[config.mk]
export PLATFORM = asap7
export DESIGN_NAME = gpio_mmio_slave
export DESIGN_NICKNAME = d
export VERILOG_FILES = /design/src/rtl/gpio_mmio_slave.sv
export SDC_FILE = /design/constraint.sdc
export NUM_CORES = 1
export LEC_CHECK = 0
export ABC_CLOCK_PERIOD_IN_PS = 260
export BUFFER_PORTS_ARGS = -buffer_cell BUFx2_ASAP7_75t_R
export CAP_MARGIN = 20
export CORE_UTILIZATION = 25
export CORNER = BC
export CTS_BUF_LIST = BUFx8_ASAP7_75t_R
export DETAILED_ROUTE_END_ITERATION = 6
export HOLD_SLACK_MARGIN = 3.0
export PLACE_DENSITY = 0.4
export SYNTH_ARGS = -nofsm -noshare
export SYNTH_HDL_FRONTEND = slang
export SYNTH_SLANG_ARGS = --single-unit
export TNS_END_PERCENT = 50
[constraint.sdc]
# times in ps, capacitances in fF
create_clock -name clk -period 260 [get_ports clk]
set_input_delay 26 -clock clk [delete_from_list [all_inputs] [get_ports clk]]
set_output_delay 26 -clock clk [all_outputs]
set_load 5 [all_outputs]
[src/rtl/gpio_mmio_slave.sv]
// gpio_mmio_slave: memory-mapped GPIO block with two input ports, two output
// ports, a sticky change-status register and a level interrupt. Each bus
// access walks IDLE -> BUSY -> ACK, so one access takes at least 3 cycles.
module gpio_mmio_slave #(
  parameter logic [31:0] RST_GPO1 = 32'h0000_0000,
  parameter logic [31:0] RST_GPO2 = 32'h0000_0000
) (
  input  logic        clk,
  input  logic        rst,
  input  logic        req,
  input  logic        we,
  input  logic [2:0]  addr,
  input  logic [31:0] wd,
  output logic [31:0] rd,
  output logic        ack,
  input  logic [31:0] gpI1,
  input  logic [31:0] gpI2,
  output logic [31:0] gpO1,
  output logic [31:0] gpO2,
  output logic        irq
);

  typedef enum logic [1:0] {
    IDLE = 2'd0,
    BUSY = 2'd1,
    ACK  = 2'd2
  } state_t;

  state_t      state_r;
  logic [2:0]  addr_r;
  logic        we_r;
  logic [31:0] wd_r;

  logic [31:0] sync1_1_r, sync2_1_r, prev1_r;
  logic [31:0] sync1_2_r, sync2_2_r, prev2_r;
  logic [1:0]  warm_r;
  logic [1:0]  status_r;

  logic        wr_s;
  logic [1:0]  change_s;
  logic [1:0]  clr_s;
  logic [1:0]  status_next_s;
  logic [31:0] gpo1_next_s;
  logic [31:0] gpo2_next_s;
  logic [31:0] rd_next_s;

  // Register-map read decode; unmapped words read as zero.
  function automatic logic [31:0] read_mux(input logic [2:0]  a,
                                           input logic [31:0] g1,
                                           input logic [31:0] g2,
                                           input logic [31:0] o1,
                                           input logic [31:0] o2,
                                           input logic [1:0]  st);
    logic [31:0] v;
    case (a)
      3'd0:    v = g1;
      3'd1:    v = g2;
      3'd2:    v = o1;
      3'd3:    v = o2;
      3'd4:    v = {30'd0, st};
      default: v = 32'h0000_0000;
    endcase
    return v;
  endfunction

  // Next-state values for the writable registers and the value rd will load;
  // rd sees post-write contents so a write returns what was stored.
  always_comb begin
    wr_s          = (state_r == BUSY) && we_r;
    change_s      = 2'b00;
    clr_s         = 2'b00;
    gpo1_next_s   = gpO1;
    gpo2_next_s   = gpO2;
    if (warm_r == 2'd3) begin
      change_s[0] = (sync2_1_r != prev1_r);
      change_s[1] = (sync2_2_r != prev2_r);
    end else begin
      change_s    = 2'b00;
    end
    if (wr_s && (addr_r == 3'd2)) begin
      gpo1_next_s = wd_r;
    end else begin
      gpo1_next_s = gpO1;
    end
    if (wr_s && (addr_r == 3'd3)) begin
      gpo2_next_s = wd_r;
    end else begin
      gpo2_next_s = gpO2;
    end
    if (wr_s && (addr_r == 3'd4)) begin
      clr_s       = wd_r[1:0];
    end else begin
      clr_s       = 2'b00;
    end
    // A change event in the same cycle as a clear keeps the bit set.
    status_next_s = (status_r & ~clr_s) | change_s;
    rd_next_s     = read_mux(addr_r, sync2_1_r, sync2_2_r,
                             gpo1_next_s, gpo2_next_s, status_next_s);
  end

  // Bus handshake FSM: capture request in IDLE, execute in BUSY, pulse ack.
  always_ff @(posedge clk or negedge rst) begin
    if (!rst) begin
      state_r <= IDLE;
      addr_r  <= 3'd0;
      we_r    <= 1'b0;
      wd_r    <= 32'h0000_0000;
      rd      <= 32'h0000_0000;
      ack     <= 1'b0;
    end else begin
      case (state_r)
        IDLE: begin
          ack <= 1'b0;
          if (req) begin
            state_r <= BUSY;
            addr_r  <= addr;
            we_r    <= we;
            wd_r    <= wd;
          end else begin
            state_r <= IDLE;
          end
        end
        BUSY: begin
          state_r <= ACK;
          ack     <= 1'b1;
          rd      <= rd_next_s;
        end
        ACK: begin
          state_r <= IDLE;
          ack     <= 1'b0;
        end
        default: begin
          state_r <= IDLE;
          ack     <= 1'b0;
        end
      endcase
    end
  end

  // Output registers, sticky status and the interrupt that trails status.
  always_ff @(posedge clk or negedge rst) begin
    if (!rst) begin
      gpO1     <= RST_GPO1;
      gpO2     <= RST_GPO2;
      status_r <= 2'b00;
      irq      <= 1'b0;
    end else begin
      gpO1     <= gpo1_next_s;
      gpO2     <= gpo2_next_s;
      status_r <= status_next_s;
      irq      <= |status_r;
    end
  end

  // Two-flop input synchronizers, change-detect history and warm-up counter.
  always_ff @(posedge clk or negedge rst) begin
    if (!rst) begin
      sync1_1_r <= 32'h0000_0000;
      sync2_1_r <= 32'h0000_0000;
      prev1_r   <= 32'h0000_0000;
      sync1_2_r <= 32'h0000_0000;
      sync2_2_r <= 32'h0000_0000;
      prev2_r   <= 32'h0000_0000;
      warm_r    <= 2'd0;
    end else begin
      sync1_1_r <= gpI1;
      sync2_1_r <= sync1_1_r;
      prev1_r   <= sync2_1_r;
      sync1_2_r <= gpI2;
      sync2_2_r <= sync1_2_r;
      prev2_r   <= sync2_2_r;
      if (warm_r != 2'd3) begin
        warm_r <= warm_r + 2'd1;
      end else begin
        warm_r <= warm_r;
      end
    end
  end

endmodule

==> flow_summary.yaml, run 1 <==
sta:
  setup_viol: 0
  period_minus_slack_ps: 236.8
  fin_skew_ps: 4.134
  slew_headroom: 0.5780
  tns_ps: 0
  tightest_slew_ps: 135.0
  rsz0062_at_grt: "false"
  max_clock_freq_mhz: 4222
  period_share: 0.9109
  drv_slew: 0
  hold_viol: 0
clocking:
  clk_latency_ps: 65
  cts_hold_buf: 383
  htree_levels: 2
  cts_root_buffer: "BUFx8"
  post_cts_resized: 0
  cts_made_buffers: 42
  clkSlewWorstSetupHoldPaths_ps: 10
  cts_buffer_depth: 3
  cts_setup_buffers: 0
  cts_tree: "built"
  cts_num_sinks: 331
worst_setup_path:
  cpPeakStageDelay_ps: 57
  crit_type: "flip-flop to flip-flop"
  start_kind: "flip-flop"
  regToRegSetupSlack_ps: 23
  crit_chain: "INVx4 -> OR3x2 -> BUFx6f -> OA21x2 -> AOI21x1 -> AOI211x1 -> AOI22x1"
  reg2reg_from: "ack"
  critPathTopFamily: "compound AO/OA/AOI/OAI gates"
  arrival_ps: 285
  cp-end-kind: "flip-flop"
  cp_num_buf_inv: 2
  r2r-end: "rd[18]"
  reg2reg_depth: 7
  path_max_fanout: 41
  slowest_stage: "DFFASRHQNx1"
  worstPathRequired_ps: 308
drt:
  vias: 13589
  drc: 0
  wl_m2_mm: 2.281
  wl_mm: 5.271
  wl_per_cell_microns: 2.266
  viasPerCell: 5.842
  wl_m3_mm: 2.483
  firstDrtPassIters: 3
  wl_m4_microns: 335
  postRouteAntennaNets: 0
  drt-initial-drc-count: 188
floorplan:
  core_sq_um: 764.4
  start_util: 0.2527
  rows: 102
  io_pins: 201
  die_h_microns: 29.80
  fp.dieW_microns: 29.80
  die-area_sq_um: 887.9
worst_hold_path:
  min_path_cells: 3
  hold_end: "state_r[0]"
  hold_start: "req"
  min_path_type: "primary input to flip-flop"
status:
  status: "finished clean"
synth:
  synthArstFlopShare: 1.000
  netlist-cell-type-count: 29
  syn_avg_cell_area_sq_um: 0.1821
  synth_flop_cell: "DFFASRHQNx1"
  yosysWarnings: 1
  synth_area_leaders: "DFFASRHQNx1 65%, XOR2x2 5.3%, INVx1 5.3%, OA21x2 4.8%, AOI21x1 3.8%"
  synth_area_sq_um: 193.2
  synth.most_common_cell: "DFFASRHQNx1"
  seq_area_frac_synth: 0.6496
  yosysTopAreaCell: "DFFASRHQNx1"
  synth_cells: 1061
  synth-seq-cells: 331
  yosysTopAreaCellShare: 0.6496
  synthTopCellsByCount: "331 x DFFASRHQNx1, 234 x INVx1, 90 x OA21x2"
place:
  numPlacedInstances: 1831
  gp_congestion: 0.5515
  post_dp_cell_area_sq_um: 229.2
  port_buffers: 200
  hpwlAfterDp_mm: 3.657
global_route:
  grt_usage: 0.07073
  grt_max_degree: 67
  grt_pass1_vias: 12509
  grt_overflow: 0
  grt_first_pass_wirelength_mm: 7.696
final_layout:
  diodes: 0
  nets: 2141
  finalInstanceArea_sq_um: 270.8
  instances_no_fill: 2326
  area_growth_pct: 40.20
  drive_gt1_frac: 0.4295
flow_run:
  cap_violations: 0
pwr:
  power_uw: 6545
  powerDensity_nw_per_um2: 24170
  leakagePower_uw: 0.1161
  irDropWorstVdd_mv: 7.966
flip-flops by register name (all words and copies together), names as in the netlist, 2 cells and up:
register   flops
rd            32
sync1_1_r     32
wd_r          32
status_r       2
gpO2          32
sync1_2_r     32
addr_r         3
sync2_2_r     32
prev2_r       32
sync2_1_r     32
gpO1          32
warm_r         2
prev1_r       32
worst max-delay path by stage:
stage	cells past startpoint	to	slack (ps)	startpoint
global route	7	rd[19]	18	ack
finish	7	rd[18]	23	ack
CTS	7	rd[1]	28	addr_r[0]
detailed placement	7	rd[20]	30	ack
global placement	7	rd[1]	32	addr_r[0]
floorplan	7	rd[1]	53	addr_r[2]
metal layers:
layer	vias to the layer above	share of wire	GRT usage
M7	-	0	0
M6	0	0	0
M5	0	0.032	0.01646
M4	166	0.064	0.02063
M3	562	0.47	0.1375
M2	7886	0.43	0.1732
M1	4975	-	-
area by class of cell:
type	count	area, sq um
inverters	236	10.38
flip-flops and latches	331	125.5
multi-input cells	443	52.95
repair buffers	653	49.27
tie cells	331	14.48
well taps	256	7.465
clock buffers	56	9.798
fillers	3702	493.6
clock inverters	20	1.006
kinds of logic (layout without fill, tap and decap cells):
logic type | count (synthesis) | count (layout) | synth area share
DFF | 331 | 331 | 0.6496
buffers and inverters | 286 | 965 | 0.07646
AOI/OAI and AO/OA | 279 | 279 | 0.1728
and+or+nand+nor | 100 | 100 | 0.04785
xor gates and xnor gates | 64 | 64 | 0.05314
other | 1 | 331 | 0.0002264
power breakdown:
| group | leakage, uW | internal, uW | switching (uW) |
|---|---|---|---|
| combinational | 0.0681 | 975 | 1380 |
| clock | 0.00900 | 986 | 721 |
| sequential | 0.0389 | 2160 | 330 |
| total | 0.116 | 4120 | 2430 |
layout by cell type (no fill, tap or decap), drive strengths merged:
| master | Yosys | routed |
|---|---|---|
| AND2 | 5 | 5 |
| AND3 | 3 | 3 |
| AO21 | 38 | 38 |
| AO31 | 2 | 2 |
| AOI21 | 63 | 63 |
| AOI211 | 19 | 19 |
| AOI22 | 43 | 43 |
| BUF | 50 | 709 |
| DFFASRHQN | 331 | 331 |
| INV | 236 | 256 |
| NAND2 | 22 | 22 |
| NOR2 | 39 | 39 |
| OA21 | 90 | 90 |
| OA211 | 2 | 2 |
| OA31 | 1 | 1 |
| OAI21 | 2 | 2 |
| OAI22 | 19 | 19 |
| OR2 | 2 | 2 |
| OR3 | 7 | 7 |
| OR4 | 15 | 15 |
| OR5 | 7 | 7 |
| TIEHI | 1 | 331 |
| XOR2 | 64 | 64 |
worst register-to-register path: cells and delay by family (launching register included):
kind                   cells  stage delay (ps)
buffers and inverters      2               37
flip-flops                 1               57
AND/OR/NAND/NOR            1               41
AO/OA/AOI/OAI              4               86
per-stage QoR:
stage | utilization | hold slack, ps | setup WS, ps
global placement | 0.2999 | 27.07 | 31.73
floorplan | - | 9.097 | 52.99
finish | 0.3543 | 7.648 | 23.17
CTS | 0.3505 | -21.53 | 28.12
detailed placement | 0.2999 | 27.12 | 30.06
global route | 0.3543 | 3.547 | 17.67
Note: power is estimated with default switching activity, not from simulation.
==> run 2: changes to the inputs <==
==> constraint.sdc (replaced) <==
# times in ps, capacitances in fF
create_clock -name clk -period 260 [get_ports clk]
set_input_delay 52 -clock clk [delete_from_list [all_inputs] [get_ports clk]]
set_output_delay 52 -clock clk [all_outputs]
set_load 5 [all_outputs]
==> flow_summary.yaml, run 2 (synthesis gave the netlist of run 1 again) <==
drt:
  wl_m2_mm: 2.181
  wl_m4_microns: 371
  drt-initial-drc-count: 237
  wl_per_cell_microns: 2.413
  drc: 0
  firstDrtPassIters: 3
  vias: 12502
  wl_m3_mm: 2.282
  postRouteAntennaNets: 0
  wl_mm: 4.998
  viasPerCell: 6.037
floorplan:
  io_pins: 201
  fp.dieW_microns: 29.80
  start_util: 0.2527
  die-area_sq_um: 887.9
  core_sq_um: 764.4
  rows: 102
  die_h_microns: 29.80
sta:
  fin_skew_ps: 3.993
  fin_ws_ps: 19.21
  whs_ps: 10.00
  tns_ps: 0
  period_share: 0.9261
  rsz0062_at_grt: "false"
  hold_viol: 0
  tightest_slew_ps: 114.4
  period_minus_slack_ps: 240.8
  max_clock_freq_mhz: 4153
  drv_slew: 0
  slew_headroom: 0.6425
  setup_viol: 0
place:
  port_buffers: 200
  hpwlAfterDp_mm: 3.616
  gp_congestion: 0.5466
  post-place-ws_ps: 31.32
  post_dp_cell_area_sq_um: 229.1
status:
  status: "finished clean"
clocking:
  htree_levels: 2
  clkSlewWorstSetupHoldPaths_ps: 11
  cts_made_buffers: 41
  cts_buffer_depth: 3
  cts_tree: "built"
  cts_num_sinks: 331
  cts_root_buffer: "BUFx8"
  cts_hold_buf: 168
  cts_setup_buffers: 0
  clk_latency_ps: 65
  post_cts_resized: 0
global_route:
  grt_first_pass_wirelength_mm: 7.351
  grt_pass1_vias: 11391
  grt_overflow: 0
  grt_max_degree: 61
  grt_usage: 0.06797
final_layout:
  multi_input_area_sq_um: 52.95
  drive_gt1_frac: 0.3488
  seqCellArea_sq_um: 125.5
  diodes: 0
  layout_commonest_cell: "BUFx2"
  finalInstanceArea_sq_um: 251.7
  fillers: 3644
  final_cell_mix: "367 x BUFx2, 331 x DFFASRHQNx1, 331 x TIEHIx1"
  fin_util: 0.3293
  nets: 1889
  area_growth_pct: 30.30
worst_hold_path:
  min_path_type: "primary input to flip-flop"
  min_path_cells: 3
  hold_end: "sync1_2_r[5]"
  hold_start: "gpI2[5]"
worst_setup_path:
  r2r-end: "rd[20]"
  crit_type: "flip-flop to flip-flop"
  cp-end-kind: "flip-flop"
  reg2reg_from: "ack"
  reg2reg_depth: 7
  regToRegSetupSlack_ps: 19
  worstPathRequired_ps: 307
  path_max_fanout: 38
  start_kind: "flip-flop"
  arrival_ps: 288
flow_run:
  cap_violations: 0
pwr:
  powerDensity_nw_per_um2: 25270
  seqPwrFrac: 0.390
  p_sw_frac: 0.3736
  p_int_uw: 3984
  irDropWorstVdd_mv: 8.005
  clock_power_share: 0.260
  leakagePower_uw: 0.1044
  power_frac_comb: 0.350
  p_sw_uw: 2376
-- run 2: worst max path at each step --
stage                   to  cells past startpoint       from
finish              rd[20]                      7        ack
global route        rd[19]                      7        ack
CTS                 rd[20]                      7        ack
detailed placement   rd[1]                      7  addr_r[0]
global placement     rd[1]                      7  addr_r[0]
floorplan            rd[1]                      7  addr_r[2]
-- run 2: through the flow --
stage,instances,power [uW]
2_1_floorplan,1391,4046
3_3_place_gp,1831,4712
3_5_place_dp,1831,4712
4_1_cts,2071,6432
5_1_grt,2071,6604
6_report,2071,6360
-- run 2: power by group through the flow --
stage	clock network, uW	registers [uW]	logic [uW]
2_1_floorplan	0	2450	1600
3_3_place_gp	0	2520	2190
3_5_place_dp	0	2520	2190
4_1_cts	1690	2490	2250
5_1_grt	1760	2510	2340
6_report	1650	2480	2230
-- run 2: critical path, cell delays in order, from the launching register on --
cell and delay (ps):
DFFASRHQNx1 57, INVx4 7, OR3x2 40, BUFx6f 27, OA21x2 26, AOI21x1 12, AOI211x1 19, AOI22x1 14
-- run 2: final cells by class --
type	count	share of cell area
Clock inverter	18	0.003534
Tie cell	331	0.05752
Tap cell	256	0.02966
Inverter	236	0.04124
Multi-Input combinational cell	443	0.2104
Sequential cell	331	0.4985
Timing Repair Buffer	402	0.1216
Clock buffer	54	0.03754
-- run 2: routing by layer --
metal	global-route usage	vias to the layer above	part of all wire
M1	-	4468	-
M2	0.1725	7287	0.44
M3	0.1273	594	0.46
M4	0.01973	153	0.074
M5	0.01592	0	0.033
M6	0	0	0
M7	0	-	0
==> run 3: changes to the inputs <==
REMOVE_ABC_BUFFERS = 1   (was not set)
==> flow_summary.yaml, run 3 (synthesis gave the netlist of run 1 again) <==
status:
  status: "finished clean"
final_layout:
  nets: 1894
  multi_input_area_sq_um: 53.01
  instances_no_fill: 2073
  drive_gt1_frac: 0.3506
  diodes: 0
  fillers: 3758
  final_cell_mix: "366 x BUFx2, 331 x DFFASRHQNx1, 331 x TIEHIx1"
  area_growth_pct: 30.36
  seqCellArea_sq_um: 125.5
  layout_commonest_cell: "BUFx2"
drt:
  vias: 12364
  postRouteAntennaNets: 0
  drt-initial-drc-count: 187
  firstDrtPassIters: 4
  wl_mm: 4.884
  drc: 0
  wl_per_cell_microns: 2.356
  viasPerCell: 5.964
global_route:
  grt_pass1_vias: 11613
  grt_usage: 0.06608
  grt_overflow: 0
  grt_first_pass_wirelength_mm: 7.167
  grt_max_degree: 63
place:
  hpwlAfterDp_mm: 3.537
  numPlacedInstances: 1836
  gp_congestion: 0.5354
  post-place-ws_ps: 22.94
  port_buffers: 200
pwr:
  clock_power_share: 0.257
  p_sw_uw: 2358
  leakagePower_uw: 0.1044
  irDropWorstVdd_mv: 4.561
  power_frac_comb: 0.344
  seqPwrFrac: 0.399
  p_int_uw: 3952
  p_sw_frac: 0.3737
  powerDensity_nw_per_um2: 25060
floorplan:
  start_util: 0.2527
  die-area_sq_um: 887.9
  fp.dieW_microns: 29.80
  rows: 102
  die_h_microns: 29.80
  core_sq_um: 764.4
  io_pins: 201
sta:
  setup_viol: 0
  fin_skew_ps: 4.672
  drv_slew: 0
  period_share: 0.9218
  whs_ps: 9.564
  slew_headroom: 0.5918
  max_clock_freq_mhz: 4173
  hold_viol: 0
  tightest_slew_ps: 130.6
  fin_ws_ps: 20.34
  rsz0062_at_grt: "false"
  period_minus_slack_ps: 239.7
clocking:
  htree_levels: 2
  cts_tree: "built"
  clk_latency_ps: 64
  clkSlewWorstSetupHoldPaths_ps: 12
  cts_made_buffers: 42
  cts_buffer_depth: 3
  cts_setup_buffers: 0
  cts_root_buffer: "BUFx8"
  cts_num_sinks: 331
worst_hold_path:
  min_path_type: "primary input to flip-flop"
  min_path_cells: 3
worst_setup_path:
  slowest_stage: "DFFASRHQNx1"
  cpPeakStageDelay_ps: 57
  cp-end-kind: "flip-flop"
  worstPathRequired_ps: 308
  arrival_ps: 287
  start_kind: "flip-flop"
  crit_type: "flip-flop to flip-flop"
  crit_chain: "INVx4 -> OR3x2 -> BUFx3 -> OA21x2 -> AOI21x1 -> AOI211x1 -> AOI22x1"
  reg2reg_depth: 7
  path_max_fanout: 30
flow_run:
  cap_violations: 0
==> run 3: changes by cell type in the layout (fill, tap and decap cells not counted) <==
| cell | before | now |
|---|---|---|
| BUFx3 | 22 | 27 |
| BUFx8 | 55 | 53 |
| BUFx2 | 367 | 366 |
| INVx1 | 247 | 246 |
| INVx4 | 1 | 2 |
| NOR2x1 | 38 | 37 |
| NOR2x2 | 1 | 2 |
==> run 3: worst max-delay path: cells and delay by family, from the launching register on <==
kind | cells | cell delay (ps)
buffers and inverters | 2 | 44
AOI/OAI and AO/OA | 4 | 69
and+or+nand+nor | 1 | 40
DFF | 1 | 57
==> run 3: cell type report <==
type / instances / area share
clock buffers: 52 / 0.03613
clock inverters: 18 / 0.003706
multi-input cells: 443 / 0.2105
repair buffers: 406 / 0.1230
flip-flops and latches: 331 / 0.4983
inverters: 236 / 0.04123
well taps: 256 / 0.02965
tie cells: 331 / 0.05750
==> run 3: path summary, 6_finish.rpt <==
path | start | endpoint | slack (ps)
max reg2reg | ack | rd[28] | 20
min reg2reg | sync1_1_r[23] | sync2_1_r[23] | 28
max in group asynchronous | rst | sync1_1_r[0] | 146
max | ack | rd[28] | 20
min in group asynchronous | rst | sync1_1_r[22] | 20
min | gpI1[29] | sync1_1_r[29] | 10
==> run 3: routing by layer <==
layer | part of all wire | track usage | wire [microns] | vias up
M2 | 0.44 | 0.1628 | 2128 | 7219
M6 | 0 | 0 | 0 | 0
M3 | 0.47 | 0.1278 | 2295 | 521
M5 | 0.032 | 0.01578 | 157 | 0
M4 | 0.062 | 0.01865 | 302 | 149
M7 | 0 | 0 | 0 | -
M1 | - | - | - | 4475
==> run 3: power by group through the flow <==
stage / Combinational (uW) / Clock (uW) / Sequential, uW
floorplan: 1580 / 0 / 2450
global placement: 2130 / 0 / 2560
detailed placement: 2140 / 0 / 2560
CTS: 2200 / 1660 / 2530
global route: 2280 / 1720 / 2550
finish: 2170 / 1620 / 2510
==> run 3: what timing repair did <==
item                      in CTS  in global routing
hold buffers                 166                  1
hold endpoints to repair     139                  4
resized for setup              0                  0
==> run 3: per-stage QoR <==
stage / util / setup TNS, ps / power [uW] / area (sq um)
finish: 0.3294 / 0 / 6310 / 251.8
global route: 0.3294 / 0 / 6547 / 251.8
CTS: 0.3293 / 0 / 6384 / 251.7
detailed placement: 0.3004 / 0 / 4696 / 229.6
global placement: 0.3004 / 0 / 4698 / 229.6
floorplan: - / -6755 / 4029 / 203.2
